## src/rtl/exh_pkg.sv

```systemverilog
// Shared types for the exhaustive vector engine.
// Holds the sequencer state encoding and the default MISR polynomial.
package exh_pkg;

    typedef enum logic [2:0] {
        S_IDLE,
        S_APPLY,
        S_SETTLE,
        S_CAPTURE,
        S_EMIT,
        S_DONE
    } exh_state_e;

    localparam logic [15:0] EXH_POLY_DEFAULT = 16'h1021;

endpackage

```

## src/rtl/exh_misr.sv

```systemverilog
// Multiple-input signature register.
// Folds one data word per enabled cycle into the running signature.
module exh_misr
    import exh_pkg::*;
#(
    parameter int                 MISR_W = 16,
    parameter logic [MISR_W-1:0]  POLY   = MISR_W'(EXH_POLY_DEFAULT)
) (
    input  logic              CK,
    input  logic              clear,
    input  logic              enable,
    input  logic [MISR_W-1:0] data_in,
    output logic [MISR_W-1:0] sig
);

    logic [MISR_W-1:0] sig_q;
    logic [MISR_W-1:0] sig_d;

    // Next signature: clear wins, otherwise shift, feed back and fold data.
    always_comb begin
        sig_d = sig_q;
        if (clear) begin
            sig_d = '0;
        end else if (enable) begin
            sig_d = (sig_q << 1)
                  ^ (sig_q[MISR_W-1] ? POLY : '0)
                  ^ data_in;
        end
    end

    // Signature register.
    always_ff @(posedge CK) begin
        sig_q <= sig_d;
    end

    assign sig = sig_q;

endmodule

```

## src/rtl/exhaustive_vector_engine.sv

```systemverilog
// Exhaustive pattern sweeper: applies every N_IN-bit pattern in order,
// samples the response, streams records and compacts them into a MISR.
module exhaustive_vector_engine
    import exh_pkg::*;
#(
    parameter int                N_IN    = 2,
    parameter int                N_OUT   = 1,
    parameter int                SETTLE  = 1,
    parameter int                MISR_W  = 16,
    parameter logic [MISR_W-1:0] POLY    = MISR_W'(EXH_POLY_DEFAULT),
    parameter bit                EMIT_EN = 1'b1
) (
    input  logic                  CK,
    input  logic                  reset,
    input  logic                  start,
    output logic [N_IN-1:0]       dut_in,
    input  logic [N_OUT-1:0]      dut_out,
    output logic                  rec_valid,
    input  logic                  rec_ready,
    output logic [N_IN+N_OUT-1:0] rec_data,
    output logic                  busy,
    output logic                  done,
    output logic [MISR_W-1:0]     signature
);

    localparam int         REC_W       = N_IN + N_OUT;
    localparam logic [7:0] SETTLE_LAST = (SETTLE > 0) ? 8'(SETTLE - 1) : 8'd0;

    exh_state_e        state_q, state_d;
    logic [N_IN-1:0]   pattern_q, pattern_d;
    logic [7:0]        cnt_q, cnt_d;
    logic [REC_W-1:0]  rec_q, rec_d;
    logic              advance;
    logic              misr_clear;
    logic              misr_en;
    logic [MISR_W-1:0] misr_din;

    // Zero-extend the record into the signature width.
    always_comb begin
        misr_din = '0;
        misr_din[REC_W-1:0] = {pattern_q, dut_out};
    end

    // Sequencer next-state, pattern stepping and capture control.
    always_comb begin
        state_d    = state_q;
        pattern_d  = pattern_q;
        cnt_d      = cnt_q;
        rec_d      = rec_q;
        advance    = 1'b0;
        misr_clear = reset;
        misr_en    = 1'b0;
        unique case (state_q)
            S_IDLE, S_DONE: begin
                if (start) begin
                    state_d    = S_APPLY;
                    pattern_d  = '0;
                    misr_clear = 1'b1;
                end
            end
            S_APPLY: begin
                cnt_d   = 8'd0;
                state_d = (SETTLE == 0) ? S_CAPTURE : S_SETTLE;
            end
            S_SETTLE: begin
                if (cnt_q == SETTLE_LAST) begin
                    state_d = S_CAPTURE;
                end else begin
                    cnt_d = cnt_q + 8'd1;
                end
            end
            S_CAPTURE: begin
                rec_d   = {pattern_q, dut_out};
                misr_en = 1'b1;
                if (EMIT_EN) begin
                    state_d = S_EMIT;
                end else begin
                    advance = 1'b1;
                end
            end
            S_EMIT: begin
                advance = rec_ready;
            end
            default: begin
                state_d = S_IDLE;
            end
        endcase
        if (advance) begin
            if (&pattern_q) begin
                state_d = S_DONE;
            end else begin
                pattern_d = pattern_q + 1'b1;
                state_d   = S_APPLY;
            end
        end
    end

    // State, pattern, settle counter and record registers.
    always_ff @(posedge CK) begin
        if (reset) begin
            state_q   <= S_IDLE;
            pattern_q <= '0;
            cnt_q     <= 8'd0;
            rec_q     <= '0;
        end else begin
            state_q   <= state_d;
            pattern_q <= pattern_d;
            cnt_q     <= cnt_d;
            rec_q     <= rec_d;
        end
    end

    exh_misr #(
        .MISR_W (MISR_W),
        .POLY   (POLY)
    ) u_misr (
        .CK      (CK),
        .clear   (misr_clear),
        .enable  (misr_en),
        .data_in (misr_din),
        .sig     (signature)
    );

    assign dut_in    = pattern_q;
    assign rec_valid = (state_q == S_EMIT);
    assign rec_data  = rec_q;
    assign busy      = (state_q != S_IDLE) && (state_q != S_DONE);
    assign done      = (state_q == S_DONE);

endmodule

```

## config.mk

```make
export PLATFORM = asap7
export DESIGN_NAME = exhaustive_vector_engine
export DESIGN_NICKNAME = d
export VERILOG_FILES = /design/src/rtl/exh_pkg.sv /design/src/rtl/exh_misr.sv /design/src/rtl/exhaustive_vector_engine.sv
export SDC_FILE = /design/constraint.sdc
export NUM_CORES = 1
export LEC_CHECK = 0
export BUFFER_PORTS_ARGS = -buffer_cell BUFx2_ASAP7_75t_R
export CORE_MARGIN = 1
export CORE_UTILIZATION = 56
export CORNER = BC
export DETAILED_ROUTE_END_ITERATION = 12
export PLACE_DENSITY = 0.84
export SYNTH_ARGS = -nofsm -noshare
export SYNTH_HDL_FRONTEND = slang
export SYNTH_SLANG_ARGS = --single-unit
```

## constraint.sdc

```tcl
# times in ps, capacitances in fF
create_clock -name CK -period 184 [get_ports CK]
set_input_delay 27.6 -clock CK [delete_from_list [all_inputs] [get_ports CK]]
set_output_delay 27.6 -clock CK [all_outputs]
set_load 0.5 [all_outputs]
```

---- Word-level counts from Yosys, hierarchy flattened ----
Index checks and enable logic that the tools add are counted.
word-level totals
  input bits .............................. 5
  memories ................................ 0
  bits in writable memories ............... 0
  latch bits .............................. 0
  ROM bits ................................ 0
  register bits after elaboration ......... 32
  word-level logic and storage cells ...... 44
  output and inout bits ................... 24
operators by class
  shift operators ......................... 0
  reductions and logical operators ........ 9
  multipliers ............................. 0
  muxes and demuxes ....................... 16
  divide/modulo/power cells ............... 0
  eq/ne operators ......................... 10
  magnitude comparators ................... 0
  bitwise operators ....................... 2
  $add $sub $neg .......................... 2
operator list
  kind                   count
  $pmux W8 S2            1
  $xor A16 B16 Y16       1
  $xor A16 B3 Y16        1
  $pmux W3 S5            1
  $mux W13               1
  $mux W3                4
  $ne A3 B3 Y1 const B   3
  $add A8 B1 Y8 const B  1
  $logic_not A8 Y1       1
  $mux W2                4
  $mux W8                1
  $eq A3 B2 Y1 const B   2
  $eq A3 B3 Y1 const B   2
  $mux W1                4
  $reduce_and A2 Y1      2
  $eq A3 B1 Y1 const B   1
  $logic_not A3 Y1       1
  $reduce_and A3 Y1      1
  $reduce_bool A3 Y1     1
  $add A2 B1 Y2 const B  1
  $ne A2 B1 Y1 const B   1
  $ne A2 B2 Y1 const B   1
  $reduce_bool A2 Y1     1
  $reduce_or A2 Y1       1
  $logic_and A1 B1 Y1    1

---- Depth between registers and ports, before layout ----
  word-level depth ........................ 5
  gate-level depth with buffers ........... 7
  depth with buffers taken out ............ 5

---- By module ----
From an unflattened synthesis, not the netlist that was laid out.
unflattened totals
  cell total of the unflattened synthesis .. 204
  area, all modules ....................... 26.084 µm²
by module, submodules not included
  module                    cells each  instances  seq. area each (µm²)  area an instance (µm²)
  exhaustive_vector_engine  110         1          4.666                 13.180
  exh_misr                  94          1          4.666                 12.903

---- Least setup slack after synthesis ----
No wires, ideal clock.
  path type ............................... reg2reg
  start ................................... reg state_q[0]
  end ..................................... reg u_misr.sig_q[10], in the netlist u_misr.sig[10]
  path slack .............................. 17.8 ps
  path buffers ............................ 2
  clock period less this slack ............ 166.2 ps
  data required time ...................... 173.9 ps
  arrival time ............................ 156.1 ps
  setup time .............................. 10.1 ps
  stages on the path, launching flop included .. 8
  cell sequence ........................... DFFHQNx1 -> BUFx12f -> INVx8 -> NAND2x2 -> AND3x2 -> AOI21x1 -> BUFx6f -> OA211x2
between the ends
  longest elaborated chain between the ends .. 3
  elaborated cells between the ends (all ways) .. 6
  classes of those cells .................. 2 x eq/ne; 2 x mux; 2 x reduce/logical
RTL lines
  item                                              line                             text
  start: declaration                                exhaustive_vector_engine.sv:29   exh_state_e state_q, state_d;
  start signal: assignment                          exhaustive_vector_engine.sv:106  state_q <= state_d;
  $eq A3 B3 Y1 or $logic_not A3 Y1 (tied branches)  exhaustive_vector_engine.sv:53   unique case (state_q)
  $reduce_or A2 Y1                                  exhaustive_vector_engine.sv:53
  $mux W1                                           exhaustive_vector_engine.sv:53
  end signal: assignment                            exh_misr.sv:33                   sig_q <= sig_d;
  end: declaration                                  exh_misr.sv:16                   logic [MISR_W-1:0] sig_q;
Parallel ways exist; a longest one is shown, timed or not.
A chain may end at the register's enable or synchronous reset.

---- Final worst setup path ----
  start ................................... reg state_q[0]
  end ..................................... reg u_misr.sig_q[12], in the netlist u_misr.sig[12]
Same word-level chain as after synthesis.

==> results.yml <==
outcome:
  run_status: "completed"
sta:
  finalSetupViolations: 0
  slew_violations: 0
  rsz0062_at_grt: "true"
  finClkSkew_ps: 3.04
  worstMarginPinSlew_ps: 69.7
  fin_crit_ps: 183
  fin_crit_sh: 0.992
  relSlewSlack: 0.782
  max_freq_ghz: 5.48
  hold_violations: 0
  setup_tns_ps: 0
detailed_routing:
  drt_iter0_drc: 28
  ant_nets: 0
  drt_pass1_iterations: 2
  vias: 1673
  dr_wl_m3_microns: 203
  vias_per_cell: 6.22
  routed-wl-m4_microns: 37
  drc: 0
  wl_microns: 412
  routedWlPerCell_microns: 1.53
  wl_m2_microns: 153
synth:
  synth-async-reset-ratio: 0
  avgSynthCellArea_sq_um: 0.130
  postSynthCellCount: 178
  synth.most_common_cell: "DFFHQNx1"
  synthFlopType: "DFFHQNx1"
  syn-num-nets: 183
  synth_cell_types: 31
  synth.largest_area_cell: "DFFHQNx1"
  ys_top_cells_by_count: "32 x DFFHQNx1, 28 x INVx1, 21 x NAND2x1, 21 x OA211x2, 8 x AND3x1"
  synth_seq_area_share: 0.402
  synth_area_sq_um: 23.2
  synth_top_area_frac: 0.402
  synth_seq_cells: 32
  yosysWarningCount: 1
  ys_top_cells_by_area: "DFFHQNx1 40%, OA211x2 11%, NAND2x1 7.9%"
worst_hold_path:
  worstHoldStart: "reset"
  hold_path.class: "in -> reg"
die:
  die_area_sq_um: 71.2
  initial_utilization: 0.587
  die_h_microns: 8.44
  num_io_pins: 29
  num_rows: 23
  dieWidth_microns: 8.44
  core_region_area_sq_um: 39.6
cells_and_area:
  final_nets: 227
  drive_above_1_share: 0.457
  instances_no_fill: 269
  area_delta_synth_final_pct: 23.0
  n_antenna_cell: 0
  final_util: 0.722
global_routing:
  grt_pass1_wl_microns: 674
  grt-ovfl-total: 0
  grt_use_total: 0.0760
  grt_pass1_vias: 1593
  grt_start_max_net_pins: 30
clock_tree:
  cts_buffers: 5
  cts.path.max_buffers: 2
  root_buffer: "BUFx2"
  clk_latency_ps: 39
  h-tree-depth: 2
  clkTransAtPathRegs_ps: 24
  cts.sinks: 32
  cts_tree: "built"
power_and_ir_drop:
  total_power_mw: 1.03
  ir_drop_mv: 11.7
  leakagePower_nw: 20.1
  p_per_area_nw_per_um2: 36100
placed_design:
  dp.final_hpwl_microns: 299
  numPortBuffers: 28
  gp_congestion: 0.522
  placed_cells: 253
worst_setup_path:
  r2r_start: "state_q[0]"
  cp.required_ps: 222
  crit_arrival_ps: 221
  endpoint_kind: "flop"
  worstSetupPathType: "reg -> reg"
  crit_path_max_fanout: 17
  start_kind: "flop"
  startpoint: "state_q[0]"
job:
  maxCapViolCount: 0
critical path: stages (launching register included):
cell and delay (ps):
DFFHQNx1 42, BUFx6f 18, INVx8 6, NAND2x2 8, AND3x4 22, BUFx3 13, AOI21x1 24, OA211x2 42
kinds of logic (layout without fill, tap and decap cells):
logic type	count (synthesis)	after routing	share of synthesized area
simple gates	56	56	0.222
compound gates	45	45	0.224
flops	32	32	0.402
buf+inv	39	84	0.110
xor+xnor	6	6	0.0421
cell usage in the layout (no fill, tap or decap), drive strengths merged, types with 6 or more instances in the layout:
cell type   n
AO21        7
BUF        52
OA211      21
DFFHQN     32
INV        32
AND3       11
NAND2      23
AOI21       6
metrics by stage:
step / worst slack (ps) / hold slack [ps] / instance area (sq um)
floorplan: 17.8 / 22.3 / 23.2
finish: 1.42 / 9.29 / 28.6
global route: -1.99 / 8.32 / 28.6
CTS: 0.0197 / 9.54 / 28.3
global placement: 5.64 / 39.0 / 26.5
detailed placement: 0.0502 / 40.2 / 26.5
worst paths after layout:
path | endpoint | slack (ps) | depth (start not counted)
max | u_misr.sig[12] | 1 | 7
min | cnt_q[1] | 9 | 3
max reg2reg | u_misr.sig[12] | 1 | 7
min reg2reg | cnt_q[6] | 41 | 1
state kept, by name (all words and copies together), names as in the netlist:
name,cells
cnt_q,8
dut_in,2
rec_data,3
state_q,3
u_misr.sig,16
layer usage:
layer | part of all wire | track usage | vias up
M1 | - | - | 684
M2 | 0.37 | 0.153 | 875
M3 | 0.49 | 0.151 | 90
M4 | 0.090 | 0.0378 | 24
M5 | 0.041 | 0.0315 | 0
M6 | 0 | 0 | 0
M7 | 0 | 0 | -
power by group:
group,switching [mW],internal (mW),leakage (nW)
sequential,0.0371,0.324,5.35
combinational,0.196,0.224,13.8
clock,0.101,0.148,0.951
cell type report:
class | count | area (sq um)
Multi-Input combinational cell | 107 | 11.4
Fill cell | 199 | 11.0
Sequential cell | 32 | 9.36
Timing Repair Buffer | 45 | 3.76
Inverter | 31 | 1.56
Tap cell | 46 | 1.34
Clock buffer | 7 | 1.04
Clock inverter | 1 | 0.0729
what timing repair did:
action	CTS	global route
gates resized for setup	2	3
setup endpoints to repair	1	2
endpoints found under the hold margin	2	0
pin swaps	0	2
setup buffers	5	2
hold buffers	1	0
No activity file was read; power rests on OpenSTA's default activity.
